**config.mk**
```make
export PLATFORM = ihp-sg13g2
export DESIGN_NAME = rv32_mem_arbiter
export DESIGN_NICKNAME = d
export VERILOG_FILES = /design/src/rtl/rv32_mem_arbiter.sv
export SDC_FILE = /design/constraint.sdc
export NUM_CORES = 1
export LEC_CHECK = 0
export BUFFER_PORTS_ARGS = -buffer_cell sg13g2_buf_2
export CAP_MARGIN = 10
export CORE_AREA = 24 24 98 137
export DETAILED_ROUTE_END_ITERATION = 10
export DIE_AREA = 0 0 122 161
export PLACE_DENSITY = 0.79
export RECOVER_POWER = 100
export SLEW_MARGIN = 30
export SYNTH_ARGS = -nofsm -noshare
export SYNTH_HDL_FRONTEND = slang
export SYNTH_SLANG_ARGS = --single-unit
export TNS_END_PERCENT = 1
```
**constraint.sdc**
```tcl
create_clock -name clk -period 0.8 [get_ports clk]
set_input_delay 0.04 -clock clk [delete_from_list [all_inputs] [get_ports clk]]
set_output_delay 0.04 -clock clk [all_outputs]
set_load 0.02 [all_outputs]
```
**src/rtl/rv32_mem_arbiter.sv**
```systemverilog
// Shares the single-port program/data RAM between the rv32 core and a host port.
// The host steals a cycle in RUN (core stalls one GAP cycle) or owns the RAM outright in HALT.
module rv32_mem_arbiter #(
  parameter int ADDR_WIDTH = 16
) (
  input  logic                  clk,
  input  logic                  reset_n,
  input  logic                  core_wr_en,
  input  logic [3:0]            core_wr_strobe,
  input  logic [ADDR_WIDTH-1:0] core_addr,
  input  logic [31:0]           core_wdata,
  output logic [31:0]           core_rdata,
  output logic                  core_stall,
  input  logic                  host_valid,
  output logic                  host_ready,
  input  logic                  host_we,
  input  logic [3:0]            host_strobe,
  input  logic [ADDR_WIDTH-1:0] host_addr,
  input  logic [31:0]           host_wdata,
  output logic                  host_rvalid,
  output logic [31:0]           host_rdata,
  input  logic                  halt_req,
  output logic                  halt_ack,
  output logic                  ram_wr_en,
  output logic [3:0]            ram_wr_strobe,
  output logic [ADDR_WIDTH-1:0] ram_addr,
  output logic [31:0]           ram_data_in,
  input  logic [31:0]           ram_data_out
);

  typedef enum logic [1:0] {RUN, GAP, HALT} state_t;

  state_t state_q, state_d;
  logic   host_rvalid_q, host_rvalid_d;
  logic   host_sel;

  // A core write in RUN always wins over the host so it is never dropped.
  always_comb begin
    host_ready = 1'b0;
    if (reset_n) begin
      case (state_q)
        RUN:     host_ready = host_valid & ~core_wr_en;
        HALT:    host_ready = host_valid;
        default: host_ready = 1'b0;
      endcase
    end
  end

  assign host_sel = reset_n & (host_ready | (state_q == HALT));

  always_comb begin
    if (host_sel) begin
      ram_wr_en     = host_ready & host_we;
      ram_wr_strobe = host_strobe;
      ram_addr      = host_addr;
      ram_data_in   = host_wdata;
    end else begin
      ram_wr_en     = reset_n & core_wr_en & (state_q != HALT);
      ram_wr_strobe = core_wr_strobe;
      ram_addr      = core_addr;
      ram_data_in   = core_wdata;
    end
  end

  // Halt entry outranks the GAP transition; a host grant that same cycle still happens.
  always_comb begin
    state_d = state_q;
    case (state_q)
      RUN: begin
        if (halt_req & ~core_wr_en) state_d = HALT;
        else if (host_ready)        state_d = GAP;
      end
      GAP:     state_d = RUN;
      HALT:    if (!halt_req) state_d = GAP;
      default: state_d = RUN;
    endcase
  end

  assign host_rvalid_d = host_ready & ~host_we;

  always_ff @(posedge clk) begin
    if (!reset_n) begin
      state_q       <= RUN;
      host_rvalid_q <= 1'b0;
    end else begin
      state_q       <= state_d;
      host_rvalid_q <= host_rvalid_d;
    end
  end

  assign core_stall  = (state_q != RUN);
  assign halt_ack    = (state_q == HALT);
  assign host_rvalid = host_rvalid_q;
  assign core_rdata  = ram_data_out;
  assign host_rdata  = ram_data_out;

endmodule

```
**ihp-sg13g2_excerpts/config.mk**
```make
# Some lines of ihp-sg13g2/config.mk
# A value set with ?= is a default, which the design's own settings replace.
export DONT_USE_CELLS += \
sg13g2_lgcp_1 \
sg13g2_sighold \
sg13g2_slgcp_1 \
sg13g2_dfrbp_2
export CORE_MARGIN ?= 17.5
export PLACE_DENSITY ?= 0.65
export MIN_ROUTING_LAYER    ?= Metal2
export MAX_ROUTING_LAYER    ?= Metal5
```
**ihp-sg13g2_excerpts/tech.lef**
```lef
# Some lines of ihp-sg13g2/lef/sg13g2_tech.lef
LAYER Metal1
  TYPE ROUTING ;
  DIRECTION HORIZONTAL ;
  PITCH 0.42 ;
  WIDTH 0.16 ;
END Metal1
LAYER Metal2
  TYPE ROUTING ;
  DIRECTION VERTICAL ;
  PITCH 0.48 ;
  WIDTH 0.20 ;
END Metal2
LAYER Metal3
  TYPE ROUTING ;
  DIRECTION HORIZONTAL ;
  PITCH 0.42 ;
  WIDTH 0.20 ;
END Metal3
LAYER Metal4
  TYPE ROUTING ;
  DIRECTION VERTICAL ;
  PITCH 0.48 ;
  WIDTH 0.20 ;
END Metal4
LAYER Metal5
  TYPE ROUTING ;
  DIRECTION HORIZONTAL ;
  PITCH 0.42 ;
  WIDTH 0.20 ;
END Metal5
# Some lines of ihp-sg13g2/lef/sg13g2_stdcell.lef
SITE CoreSite
  CLASS CORE ;
  SIZE 0.48 BY 3.78 ;
END CoreSite
```
**ihp-sg13g2_excerpts/setRC.tcl**
```tcl
# Some lines of ihp-sg13g2/setRC.tcl
# kohm/um and pF/um, for estimates until the routed wires are extracted.
set_layer_rc -layer Metal2 -resistance 2.53519E-03 -capacitance 1.69121E-04
set_layer_rc -layer Metal3 -resistance 1.54329E-03 -capacitance 1.82832E-04
set_layer_rc -layer Metal4 -resistance 6.31424E-04 -capacitance 1.66454E-04
set_layer_rc -layer Metal5 -resistance 6.84051E-04 -capacitance 8.57431E-05
set_wire_rc -signal -resistance 2.07259E-03 -capacitance 1.73072E-04
set_wire_rc -clock -resistance 2.48603E-03 -capacitance 1.44812E-04
```
**ihp-sg13g2_excerpts/cells.lib**
```liberty
/* Excerpt of the cell library that the flow read, with its values unchanged. Cells: for some kinds
   of gate, the type with the most instances after synthesis of run 1. Some cells of the worst setup
   path after synthesis of run 1 are included. Delay tables are given for some arcs of that path.
   Where several tables fit an arc's edges, the slowest sets its delay; tables that set no delay on
   this path are left out. Other cells, attributes and tables are omitted. */
/* ihp-sg13g2/lib/sg13g2_stdcell_typ_1p20V_25C.lib */
library (sg13g2_stdcell_typ_1p20V_25C) {
  delay_model : table_lookup;
  capacitive_load_unit (1,pf);
  leakage_power_unit : "1pW";
  time_unit : "1ns";
  voltage_unit : "1V";
  nom_temperature : 25;
  nom_voltage : 1.2;
  operating_conditions (sg13g2_stdcell_typ_1p20V_25C) {
    process : 1;
    temperature : 25;
    voltage : 1.2;
  }
  lu_table_template (TIMING_DELAY_7x7ds1) {
    variable_1 : input_net_transition;
    variable_2 : total_output_net_capacitance;
  }
  cell (sg13g2_a21o_1) {
    area : 12.7008;
    pin (X) {
      direction : "output";
      function : "((A1*A2)+B1)";
      max_capacitance : 0.3;
      timing () {
        related_pin : "B1";
        timing_sense : positive_unate;
        timing_type : combinational;
        when : "(A1 * !A2)";
        cell_fall (TIMING_DELAY_7x7ds1) {
          index_1 ("0.0186, 0.0966, 0.174, 0.3294, 0.6408, 1.263, 2.5074");
          index_2 ("0.001, 0.0234, 0.039, 0.0648, 0.108, 0.18, 0.3");
          values ( \
            "0.0901402, 0.154753, 0.190701, 0.248833, 0.345181, 0.505336, 0.771759", \
            "0.12255, 0.187535, 0.223801, 0.282021, 0.378277, 0.538487, 0.805015", \
            "0.146158, 0.212662, 0.249121, 0.307515, 0.404032, 0.564307, 0.83072", \
            "0.180788, 0.24963, 0.286374, 0.344934, 0.441959, 0.602351, 0.869126", \
            "0.228856, 0.303456, 0.340949, 0.39918, 0.496167, 0.656833, 0.923722", \
            "0.291131, 0.376099, 0.414691, 0.472539, 0.569275, 0.729958, 0.997325", \
            "0.370661, 0.475097, 0.517637, 0.578478, 0.676273, 0.835808, 1.10286" \
          );
        }
      }
    }
    pin (A1) {
      direction : "input";
      capacitance : 0.00271758;
      rise_capacitance : 0.00270998;
      fall_capacitance : 0.00272519;
    }
    pin (A2) {
      direction : "input";
      capacitance : 0.00280734;
      rise_capacitance : 0.00285139;
      fall_capacitance : 0.00276328;
    }
    pin (B1) {
      direction : "input";
      capacitance : 0.00263163;
      rise_capacitance : 0.00269596;
      fall_capacitance : 0.00256731;
    }
  }
  cell (sg13g2_and2_1) {
    area : 9.072;
    cell_leakage_power : 137.61;
    pin (X) {
      direction : "output";
      function : "(A*B)";
      max_capacitance : 0.3;
    }
    pin (A) {
      direction : "input";
      capacitance : 0.00254256;
      rise_capacitance : 0.00254437;
      fall_capacitance : 0.00254074;
    }
    pin (B) {
      direction : "input";
      capacitance : 0.00253612;
      rise_capacitance : 0.0025895;
      fall_capacitance : 0.00248274;
    }
  }
  cell (sg13g2_buf_1) {
    area : 7.2576;
    cell_leakage_power : 110.317;
    pin (X) {
      direction : "output";
      function : "A";
      max_capacitance : 0.3;
    }
    pin (A) {
      direction : "input";
      capacitance : 0.00226339;
      rise_capacitance : 0.00229273;
      fall_capacitance : 0.00223405;
    }
  }
  cell (sg13g2_dfrbpq_1) {
    area : 48.9888;
    cell_leakage_power : 510.516;
    pin (Q) {
      direction : "output";
      function : "IQ";
      max_capacitance : 0.3;
      timing () {
        related_pin : "CLK";
        timing_sense : non_unate;
        timing_type : rising_edge;
        cell_fall (TIMING_DELAY_7x7ds1) {
          index_1 ("0.0186, 0.0966, 0.174, 0.3294, 0.6408, 1.263, 2.5074");
          index_2 ("0.001, 0.0234, 0.039, 0.0648, 0.108, 0.18, 0.3");
          values ( \
            "0.154285, 0.209118, 0.243731, 0.300859, 0.396453, 0.555453, 0.820278", \
            "0.191894, 0.246853, 0.281603, 0.338701, 0.434144, 0.593605, 0.857955", \
            "0.217177, 0.272107, 0.306819, 0.363899, 0.459339, 0.618299, 0.883161", \
            "0.253708, 0.308658, 0.343414, 0.400468, 0.495945, 0.654813, 0.919667", \
            "0.304544, 0.359502, 0.394272, 0.451322, 0.546755, 0.705678, 0.97054", \
            "0.373717, 0.428682, 0.463415, 0.520528, 0.615938, 0.774976, 1.03977", \
            "0.460282, 0.51517, 0.549932, 0.607023, 0.702482, 0.861511, 1.12629" \
          );
        }
      }
    }
    pin (CLK) {
      direction : "input";
      capacitance : 0.00276968;
      rise_capacitance : 0.00296935;
      fall_capacitance : 0.00253673;
    }
    pin (D) {
      direction : "input";
      capacitance : 0.00141962;
      rise_capacitance : 0.00140953;
      fall_capacitance : 0.00142972;
    }
    pin (RESET_B) {
      direction : "input";
      capacitance : 0.00508666;
      rise_capacitance : 0.00509659;
      fall_capacitance : 0.00507838;
    }
    ff (IQ,IQN) {
      clear : "RESET_B'";
      clocked_on : "CLK";
      next_state : "D";
    }
  }
  cell (sg13g2_mux2_1) {
    area : 18.144;
    cell_leakage_power : 246.339;
    pin (X) {
      direction : "output";
      function : "(!S*A0)+(S*A1)";
      max_capacitance : 0.3;
    }
    pin (A0) {
      direction : "input";
      capacitance : 0.00278055;
      rise_capacitance : 0.00282301;
      fall_capacitance : 0.00273808;
    }
    pin (A1) {
      direction : "input";
      capacitance : 0.00288461;
      rise_capacitance : 0.0029269;
      fall_capacitance : 0.00284232;
    }
    pin (S) {
      direction : "input";
      capacitance : 0.00505031;
      rise_capacitance : 0.00509659;
      fall_capacitance : 0.00500403;
    }
  }
}
```
# == Yosys cells after proc, flatten, opt, wreduce, memory -nomap -nowiden ==
# Cells that the tools add are included.
# totals
ff_bits,3
input_bits,142
out_inout_bits,121
elab_cells,29
# op_classes
eq_ne,4
mux,10
n_bitwise,10
reduce_logical,3
# op_table
op,n
$mux 32,1
$mux 16,1
$and 1x1->1,7
$mux 2,3
$mux 4,1
$ne 2x2->1 const B,2
$pmux 2 s2,1
$ne 3x3->1 const B,1
$eq 2x2->1 const B,1
$logic_not 2->1,1
$mux 1,2
$not 1->1,2
$pmux 1 s2,1
$reduce_and 2->1,1
$reduce_bool 2->1,1
$or 1x1->1,1

# == Logic depth before layout (Yosys ltp) ==
# Gate-level depths: netlist of run 1.
# logic_depth
ltp_word,7
depth_mapped,5
ltp_nobuf,3

# == Least setup slack after synthesis of run 1 ==
# OpenSTA, ideal clock, no wires.
# synth_timing
path_type,reg-to-output
startpoint,register state_q[0]
endpoint,output port ram_addr[0]
arrival_ps,754
required_ps,760
path_slack_ps,6
stages_incl_launch_ff,6
n_path_buf,2
path_cell_list,dfrbpq_1 nand2b_1 a21o_1 buf_8 buf_16 mux2_1
# synth_between
elab_chain_len,6
# synth_lines
element,line_no,text
"start, declared",33,"state_t state_q, state_d;"
"start signal, assigned",86,state_q <= state_d;
$eq 2x2->1 / $logic_not 2->1 (equally long branches),"41, 49",
$pmux 1 s2,41,case (state_q)
$mux 1,40,if (reset_n) begin
$or 1x1->1 (*),49,assign host_sel = reset_n & (host_ready | (state_q == HALT));
$and 1x1->1 (*),49,
$mux 16 (*),52,if (host_sel) begin
"end, declared",26,"output logic [ADDR_WIDTH-1:0] ram_addr,"
# Mark *: on every way between the ends. The rest lies on a longest branch, timed or not.

# == Worst setup path after layout of run 1 ==
# layout_timing
startpoint,register state_q[0]
endpoint,output port ram_data_in[3]
# layout_between
elab_chain_len,6
# layout_lines
element,line_no,text
$eq 2x2->1 / $logic_not 2->1 (equally long branches),"41, 49",
$pmux 1 s2,41,
$mux 1,40,
$or 1x1->1 (*),49,
$and 1x1->1 (*),49,
$mux 32 (*),52,
"end, declared",27,"output logic [31:0] ram_data_in,"
# Marks and branches as above.

# == The excerpt's cells in the synthesized netlist of run 1 ==
# synth_cells_by_type
cell_type,n,total_area_um2
buf_1,64,464.5
mux2_1,49,889.1
dfrbpq_1,3,147.0
and2_1,3,27.2
a21o_1,1,12.7
other types (13),22,422.8
total,142,1963.2

# == Worst setup path after synthesis of run 1, arc by arc ==
# OpenSTA, ideal clock, no wires.
# synth_path_start
path_type,reg-to-output
launch_clk_at_ns,0.0000
# synth_path_arcs
cell_type,pins,edges,input_transition_ns,fanout,load_cap_pF,cell_delay_ns,t_out_ns
dfrbpq_1,CLK->Q,rise->fall,0.0000,4,0.0095,0.1661,0.1661
nand2b_1,A_N->Y,fall->fall,0.0388,2,0.0054,0.0898,0.2559
a21o_1,B1->X,fall->fall,0.0467,1,0.0084,0.1232,0.3791
buf_8,A->X,fall->fall,0.0434,8,0.0988,0.1095,0.4886
buf_16,A->X,fall->fall,0.0525,10,0.0500,0.0880,0.5766
mux2_1,S->X,fall->rise,0.0264,1,0.0200,0.1776,0.7542
# synth_capture
arrival_ns,0.7542
required_ns,0.7600
path_slack_ns,0.0058

==> run summary, run 1 <==
outcome - finished, violations left
vias in the first global route - 1420
Max clock buf depth - 2
synth unique cells - 18
gr usage total - 6.108%
CP Launch Type - register
H-tree levels - 1
slew margin rel. - 95.38%
Yosys warning total - 1
row cnt - 29
most frequent cells in the layout - buf_2, mux2_1, buf_8
Clock transition at path regs - 0.03 ns
CP Capture Type - output pin
Fmax achieved - 942.7 MHz
Final setup viols - 54
vias post-DR - 1228
Final Cell Area - 3442 sq um
Area after DPL - 3023 sq um
Nets - 407
crit share post-route - 132.6%
num ports - 263
worst slack, placed - -0.1049 ns
Slew @ Worst Pin - 0.1159 ns
Worst Path Max Fanout - 8
first-pass GRT wire length - 12.12 mm
Area Overhead vs Synth - 75.32%
Metal3 WL - 4.992 mm
clock sink count - 3
die width - 122 um
core area - 8103 sq um
Post CTS Setup Buffer Count - 0
violated checks - negative setup slack
sum of net half-perimeters after detailed placement - 8.313 mm
global placement routability congestion - 0.6162
final-report hold violation count - 0
WP data required - 0.76 ns
hold path start - host_we
Post-Syn Area per Cell - 13.83 sq um
Metal2 wire length - 4.101 mm
#FFs+latches synth - 3
fraction of layout cells with a size suffix above 1 - 69.32%
Max Slew Vio Count - 0
routed length on Metal4 - 225 um
Main synth FF type - dfrbpq_1
TAP cells - 0
vias per cell - 4.652
I/O Buffers - 166
Avg WL per Cell - 35.30 um
DIE HEIGHT - 161 um
Util after Layout - 42.48%
Final WS setup - -0.2608 ns
RSZ-0062 raised after global routing - true
startpoint of the worst register-to-register path - state_q[0]
die area - 19640 sq um
antenna violations before repair - 0
root buf cell - buf_4
Leak - 335.5 nW
Worst Hold End - host_rvalid
r2r worst-path depth - 4
sequential fraction of the synthesis area - 7.486%
FF-to-FF End - host_rvalid
clock latency at the later pin of the worst-skew pair - 0.15 ns
DRC errors left - 0
Initial Util - 24.23%
R2R Setup Slk - 0.10 ns
final WL - 9.320 mm
min-delay worst type - input pin to register
Post-Synthesis Cells - 142
CTS buffer count - 3
Pre-antenna DRT Iters - 3
Final ANT Viol Nets - 0
commonest non-fill, non-tap cell in the layout - buf_2
CTS tree - done
CP Class - register to output pin
Final min period - 1.061 ns
pin count of the biggest net entering global routing - 9
WP data arrival - 1.02 ns
max-fanout violation count - 0
synthesized area - 1963 sq um
Iteration-0 DRC Markers - 51
worst-case clock skew - 0.002364 ns
Max-cap violations - 0
Antenna Cells - 0
hold path cells - 3
Pwr per Cell Area - 385.7 nW/um^2
gr ovfl total - 0
worst vdd ir - 0.002641 V
[cells in the mapped netlist (2+ instances only)]
cell type	number	area share [%]
mux2_2	3	3.0
inv_1	3	0.83
nand2b_1	2	0.92
buf_1	64	24
buf_16	5	12
dfrbpq_1	3	7.5
and2_1	3	1.4
mux2_1	49	45
[worst max-delay path, stage by stage, from the launching register on]
cell and delay [ns]:
dfrbpq_1 0.17, nand2b_1 0.09, a21o_2 0.16, buf_2 0.10, buf_8 0.09, mux2_1 0.17
buf_8 0.09
[layout make-up]
cell class | count | area [sq um]
clock buffer | 3 | 43.55
clock inverter | 1 | 5.443
fill | 481 | 4661
inverter | 3 | 16.33
multi-input combinational | 65 | 1083
sequential | 3 | 147.0
tie | 3 | 21.77
timing repair buffer | 186 | 2125
[timing repair]
| action | in CTS | in global routing |
|---|---|---|
| hold endpoints to repair | 0 | 1 |
| endpoints found under the setup margin | 54 | 54 |
| gates resized for setup | 16 | 13 |
| hold buffers | 0 | 1 |
| pin swaps | 0 | 1 |
[kinds of logic (layout without fill, tap and decap cells)]
group	Yosys count	count (layout)	share of synthesized area [%]
buffers and inverters	73	193	37.25
muxes	52	52	48.34
and+or+nand+nor	10	10	4.991
AOI/OAI and AO/OA	3	3	1.571
DFF	3	3	7.486
other	1	3	0.3697
[how the worst max path moves through the flow]
stage,slack (ns),from,end
4_1_cts,-0.27,state_q[0],ram_addr[4]
3_5_place_dp,-0.10,state_q[0],ram_data_in[16]
3_3_place_gp,-0.08,state_q[0],ram_data_in[29]
6_report,-0.26,state_q[0],ram_data_in[3]
2_1_floorplan,0.006,state_q[0],ram_addr[0]
5_1_grt,-0.32,state_q[0],ram_data_in[3]
[per-stage QoR]
stage,TNS [ns],hold WS (ns),total power (W),instances
after floorplan,0,0.09585,0.0007914,144
after global placement,-3.553,0.08011,0.0009727,259
after detailed placement,-4.103,0.08011,0.0009850,259
after CTS,-13.51,0.002077,0.001267,263
after global routing,-15.00,0.07736,0.001395,264
final,-12.51,0.07879,0.001328,264
[sequential cells by signal, indices dropped and copies added (netlist names)]
name         count
state_q          2
host_rvalid      1
[where the power goes]
| part | total [W] | switching [W] | internal [W] |
|---|---|---|---|
| sequential | 0.000211 | 0.00000117 | 0.000210 |
| combinational | 0.000922 | 0.000357 | 0.000565 |
| clock | 0.000194 | 0.0000539 | 0.000140 |
[layer usage]
metal,vias to the layer above,part of all wire [%],global-route usage (%)
Metal1,652,-,-
Metal2,532,44,12.40
Metal3,44,54,11.40
Metal4,0,2.4,0.7292
Metal5,-,0,0
Note: power is estimated with default switching activity, not from simulation.
==> run 2: changes to the inputs <==
MAX_ROUTING_LAYER = Metal4   (was default)
==> run 2 against run 1 <==
  * Clock skew is essentially flat
  * Critical endpoint is now ram_data_in[16]
  * The flow still finishes with violations (negative setup slack)
  * Via count grew 1.5%
  * Clock-buffer cell count is the same
  * Sequential share of layout area shrank 0.099 points
==> run summary, run 2 (synthesis gave the netlist of run 1 again) <==
WP depth - 6 (unchanged)
Initial Util - 24.23% (unchanged)
worst slack, placed - -0.1049 ns (unchanged)
worst vdd ir - 0.001703 V (was 0.002641 V)
most frequent cells in the layout - buf_2, mux2_1, buf_8 (unchanged)
worst-case clock skew - 0.002369 ns (was 0.002364 ns)
r2r worst-path depth - 4 (unchanged)
violated checks - negative setup slack (unchanged)
CP Class - register to output pin (unchanged)
Area Overhead vs Synth - 79.48% (was 75.32%)
antenna violations before repair - 0 (unchanged)
Pre-antenna DRT Iters - 4 (was 3)
cell family with most CP delay - buffers and inverters (unchanged)
CP peak stage delay - 0.17 ns (about the same)
commonest non-fill, non-tap cell in the layout - buf_2 (unchanged)
DIE HEIGHT - 161 um (unchanged)
Final ANT Viol Nets - 0 (unchanged)
Final min period - 1.071 ns (was 1.061 ns)
CP max stage cell - dfrbpq_1 (unchanged)
Fin Hold WS - 0.07881 ns (was 0.07879 ns)
Max Slew Vio Count - 0 (unchanged)
Metal3 WL - 4.994 mm (was 4.992 mm)
Clock transition at path regs - 0.03 ns (about the same)
crit share post-route - 133.9% (was 132.6%)
Most Frequent Cell on Critical Path - buf_8 (unchanged)
Nets - 407 (unchanged)
Biggest register - state_q (unchanged)
num ports - 263 (unchanged)
sum of net half-perimeters after detailed placement - 8.313 mm (unchanged)
root buf cell - buf_4 (unchanged)
core area - 8103 sq um (unchanged)
row cnt - 29 (unchanged)
vias per cell - 4.723 (was 4.652)
routed length on Metal4 - 227 um (was 225 um)
first-pass GRT wire length - 12.15 mm (was 12.12 mm)
gr usage total - 8.426% (was 6.108%)
final-report hold violation count - 0 (unchanged)
H-tree levels - 1 (unchanged)
CP cell instances - nand2b_1 > a21o_2 > buf_8 > buf_2 > mux2_1 > buf_8 (was nand2b_1 > a21o_2 > buf_2 > buf_8 > mux2_1 > buf_8)
pin count of the biggest net entering global routing - 9 (unchanged)
fraction of layout cells with a size suffix above 1 - 69.70% (was 69.32%)
global placement routability congestion - 0.7744 (was 0.6162)
Avg WL per Cell - 35.20 um (was 35.30 um)
FILL cells - 476 (was 481)
CTS buffer count - 3 (unchanged)
Metal2 wire length - 4.072 mm (was 4.101 mm)
Iteration-0 DRC Markers - 30 (was 51)
CTS tree - done (unchanged)
vias in the first global route - 1425 (was 1420)
max-fanout violation count - 0 (unchanged)
WP data arrival - 1.03 ns (was 1.02 ns)
Post CTS Setup Buffer Count - 0 (unchanged)
slew margin rel. - 95.48% (was 95.38%)
Worst Path Max Fanout - 8 (unchanged)
Pwr per Cell Area - 385.2 nW/um^2 (was 385.7 nW/um^2)
Util after Layout - 43.48% (was 42.48%)
min-delay worst type - input pin to register (unchanged)
Leak - 332.7 nW (was 335.5 nW)
CP Launch Type - register (unchanged)
Max-cap violations - 0 (unchanged)
PnR Total Power - 0.001357 W (was 0.001328 W)
Final setup viols - 54 (unchanged)
die area - 19640 sq um (unchanged)
gr ovfl total - 0 (unchanged)
buffers plus inverters on the worst setup path - 3 (unchanged)
WP data required - 0.76 ns (about the same)
Max clock buf depth - 2 (unchanged)
Largest register FFs - 2 (unchanged)
CP Capture Type - output pin (unchanged)
RSZ-0062 raised after global routing - true (unchanged)
outcome - finished, violations left (unchanged)
hold path cells - 3 (unchanged)
final WL - 9.294 mm (was 9.320 mm)
DRC errors left - 0 (unchanged)
clock sink count - 3 (unchanged)
I/O Buffers - 166 (unchanged)
Final WS setup - -0.2715 ns (was -0.2608 ns)
die width - 122 um (unchanged)
Cells after DPL - 259 (unchanged)
Fmax achieved - 933.3 MHz (was 942.7 MHz)
Slew @ Worst Pin - 0.1134 ns (was 0.1159 ns)
TAP cells - 0 (unchanged)
fin cells - 264 (unchanged)
vias post-DR - 1247 (was 1228)
Antenna Cells - 0 (unchanged)
clock latency at the later pin of the worst-skew pair - 0.15 ns (about the same)
## run 2: changes by cell type in the layout (fill, tap and decap cells not counted)
| cell | previous run | this run |
|---|---|---|
| buf_2 | 143 | 140 |
| buf_1 | 11 | 10 |
| buf_16 | 0 | 1 |
| buf_8 | 31 | 34 |
## run 2: cell type report
cell class	count	area [sq um]	share of cell area, %
Multi-Input combinational cell	65	1083	30.74
Clock buffer	3	43.55	1.236
Timing Repair Buffer	186	2206	62.62
Inverter	3	16.33	0.4634
Sequential cell	3	147.0	4.171
Tie cell	3	21.77	0.6179
Clock inverter	1	5.443	0.1545
## run 2: tightest hold or removal path, delay by kind of cell
family                 cells  cell delay [ns]
buffers and inverters      2             0.09
AND/OR/NAND/NOR            1             0.07
## run 2: repair_timing
action	in CTS	in global routing
endpoints found under the setup margin	54	54
pin swaps	0	1
endpoints found under the hold margin	0	1
resized for setup	16	19
hold buffers	0	1
## run 2: worst paths after layout
path / from / to / slack [ns]
setup / recovery: state_q[0] / ram_data_in[16] / -0.27
hold / removal: host_we / host_rvalid / 0.08
setup reg to reg: state_q[0] / host_rvalid / 0.10
hold reg to reg: state_q[1] / state_q[1] / 0.47
## run 2: per-stage QoR
| stage | instance area (sq um) | TNS [ns] |
|---|---|---|
| finish | 3524 | -12.94 |
| global route | 3524 | -15.42 |
| CTS | 3271 | -13.51 |
| detailed placement | 3023 | -4.103 |
| global placement | 3023 | -3.553 |
| floorplan | 1978 | 0 |
## run 2: routing by layer
layer | global-route usage [%] | part of all wire (%)
Metal2 | 12.40 | 44
Metal3 | 11.40 | 54
Metal4 | 0.7292 | 2.4
Metal5 | - | 0
## run 2: where the power goes
| part | switching, W | internal [W] |
|---|---|---|
| Combinational | 0.000362 | 0.000590 |
| Sequential | 0.00000118 | 0.000210 |
| Clock | 0.0000539 | 0.000140 |
| Total | 0.000417 | 0.000940 |
==> run 3: changes to the inputs <==
PLACE_DENSITY = 0.76   (was 0.79)
clock period = 1.1 ns   (was 0.8 ns; I/O delays follow)
==> run 3 against run 2 <==
  * The flow still finishes with violations (negative setup slack)
  * Sequential power decreased by 27%
  * First-iteration DRC count increased by 40%
  * Power decreased by 29%
  * Register-to-register slack improved by 0.20 ns
  * Via count decreased by 1.4%
  * Sequential cell count unchanged
  * Die area unchanged
  * Non-clock buffer count decreased by 6
  * Worst setup slack improved by 0.27 ns
  * Sequential share of layout area increased by 0.24 points
  * Combinational power decreased by 31%
  * Utilization decreased by 1.9 points
  * Largest cell class unchanged
==> run summary, run 3 (synthesis gave the netlist of run 1 again) <==
GR peak layer - Metal2 (unchanged)
H-tree levels - 1 (unchanged)
grt Metal4 use - 0.6351% (was 0.7292%)
Fin Hold WS - 0.02092 ns (was 0.07881 ns)
min-delay worst type - input pin to register (unchanged)
Biggest register - state_q (unchanged)
Max clock buf depth - 2 (unchanged)
final WL - 9.252 mm (was 9.294 mm)
startpoint of the worst register-to-register path - state_q[0] (unchanged)
Slew @ Worst Pin - 0.1422 ns (was 0.1134 ns)
worst-case clock skew - 0.001601 ns (was 0.002369 ns)
Final Cell Area - 3369 sq um (was 3524 sq um)
most frequent cells in the layout - buf_2, mux2_1, buf_8 (unchanged)
sum of net half-perimeters after detailed placement - 8.324 mm (was 8.313 mm)
final-report hold violation count - 0 (unchanged)
PnR Total Power - 0.0009579 W (was 0.001357 W)
violated checks - negative setup slack (unchanged)
RSZ-0062 raised after global routing - true (unchanged)
Final WS setup - -0.002318 ns (was -0.2715 ns)
FF-to-FF End - state_q[0] (was host_rvalid)
outcome - finished, violations left (unchanged)
DRC errors left - 0 (unchanged)
Clock transition at path regs - 0.03 ns (about the same)
Final ANT Viol Nets - 0 (unchanged)
Pre-antenna DRT Iters - 4 (unchanged)
Avg WL per Cell - 35.86 um (was 35.20 um)
core area - 8103 sq um (unchanged)
worst slack, placed - 0.04980 ns (was -0.1049 ns)
CP Class - register to output pin (unchanged)
num ports - 263 (unchanged)
vias post-DR - 1229 (was 1247)
Iteration-0 DRC Markers - 42 (was 30)
pin count of the biggest net entering global routing - 9 (unchanged)
die width - 122 um (unchanged)
slew margin rel. - 94.33% (was 95.48%)
Pwr per Cell Area - 284.3 nW/um^2 (was 385.2 nW/um^2)
TAP cells - 0 (unchanged)
crit share post-route - 100.2%
clock latency at the later pin of the worst-skew pair - 0.15 ns (about the same)
fraction of layout cells with a size suffix above 1 - 69.77% (was 69.70%)
R2R Setup Slk - 0.30 ns (was 0.10 ns)
Metal3 usage in global routing - 10.22% (was 11.40%)
vias in the first global route - 1388 (was 1425)
Metal2 Use GR - 13.36% (was 12.40%)
commonest non-fill, non-tap cell in the layout - buf_2 (unchanged)
Area after DPL - 2883 sq um (was 3023 sq um)
row cnt - 29 (unchanged)
r2r worst-path depth - 5 (was 4)
Largest register FFs - 2 (unchanged)
Final min period - 1.102 ns
first-pass GRT wire length - 11.91 mm (was 12.15 mm)
Max-cap violations - 0 (unchanged)
global placement routability congestion - 0.7869 (was 0.7744)
Post-CTS Hold Buffers - 0 (unchanged)
vias per cell - 4.764 (was 4.723)
WP data required - 1.04 ns (was 0.76 ns)
Fmax achieved - 907.2 MHz
Leak - 332.5 nW (was 332.7 nW)
CP Capture Type - output pin (unchanged)
Initial Util - 24.23% (unchanged)
antenna violations before repair - 0 (unchanged)
Nets - 401 (was 407)
Final setup viols - 2 (was 54)
Worst Path Max Fanout - 8 (unchanged)
CTS buffer count - 3 (unchanged)
Area Overhead vs Synth - 71.63% (was 79.48%)
CTS tree - done (unchanged)
Antenna Cells - 0 (unchanged)
max-fanout violation count - 0 (unchanged)
gr ovfl total - 0 (unchanged)
Max Slew Vio Count - 0 (unchanged)
worst vdd ir - 0.007713 V (was 0.001703 V)
die area - 19640 sq um (unchanged)
gr usage total - 8.238% (was 8.426%)
I/O Buffers - 166 (unchanged)
clock sink count - 3 (unchanged)
CP Launch Type - register (unchanged)
WP data arrival - 1.05 ns (was 1.03 ns)
DIE HEIGHT - 161 um (unchanged)
hold path cells - 2 (was 3)
Worst Hold End - state_q[0] (was host_rvalid)
hold path start - halt_req (was host_we)
root buf cell - buf_4 (unchanged)
[run 3: changes by cell type in the layout (fill, tap and decap cells not counted), sizes merged]
cell,delta
buf,-5
dlygate4sd3,-1
[run 3: how the worst max path moves through the flow]
stage                          start         endpoint  depth (start not counted)
after floorplan           state_q[0]      ram_addr[0]                          5
after global placement    state_q[0]  ram_data_in[15]                          6
after detailed placement  state_q[0]  ram_data_in[14]                          6
after CTS                 state_q[0]      ram_addr[5]                          6
after global routing      state_q[0]   ram_data_in[3]                          6
final                     state_q[0]  ram_data_in[17]                          6
[run 3: metrics by stage]
| step | std cells | setup TNS (ns) | util, % |
|---|---|---|---|
| global placement | 252 | 0 | 35.58 |
| CTS | 256 | -0.1755 | 38.83 |
| floorplan | 144 | 0 | - |
| global route | 258 | -1.871 | 41.58 |
| detailed placement | 252 | 0 | 35.58 |
| finish | 258 | -0.004336 | 41.58 |
[run 3: final cells by class]
cell class | instances | area (sq um)
clock buffers | 3 | 43.55
clock inverters | 1 | 5.443
fillers | 514 | 4734
inverters | 3 | 16.33
multi-input cells | 65 | 1080
flip-flops and latches | 3 | 148.8
tie cells | 3 | 21.77
repair buffers | 180 | 2054
[run 3: timing repair]
item | 4_1_cts | 5_1_grt
setup buffers | 0 | 2
hold endpoints to repair | 0 | 0
gates resized for setup | 27 | 17
setup endpoints to repair | 45 | 47
gates cloned | 0 | 0
[run 3: critical path, cell delays in order (launching register included)]
cell,delay [ns]
dfrbpq_2,0.19
nand2b_1,0.10
a21o_2,0.16
buf_8,0.09
buf_2,0.10
mux2_1,0.16
buf_8,0.09
[run 3: power breakdown]
group	internal, W	total (W)	switching [W]
registers	0.000153	0.000155	0.00000158
logic	0.000403	0.000660	0.000258
clock network	0.000102	0.000143	0.0000406
total	0.000658	0.000958	0.000300
[run 3: metal layers]
layer | vias to the layer above | wire length, um
Metal5 | - | 0
Metal4 | 0 | 195
Metal3 | 32 | 4569
Metal2 | 555 | 4487
Metal1 | 642 | -
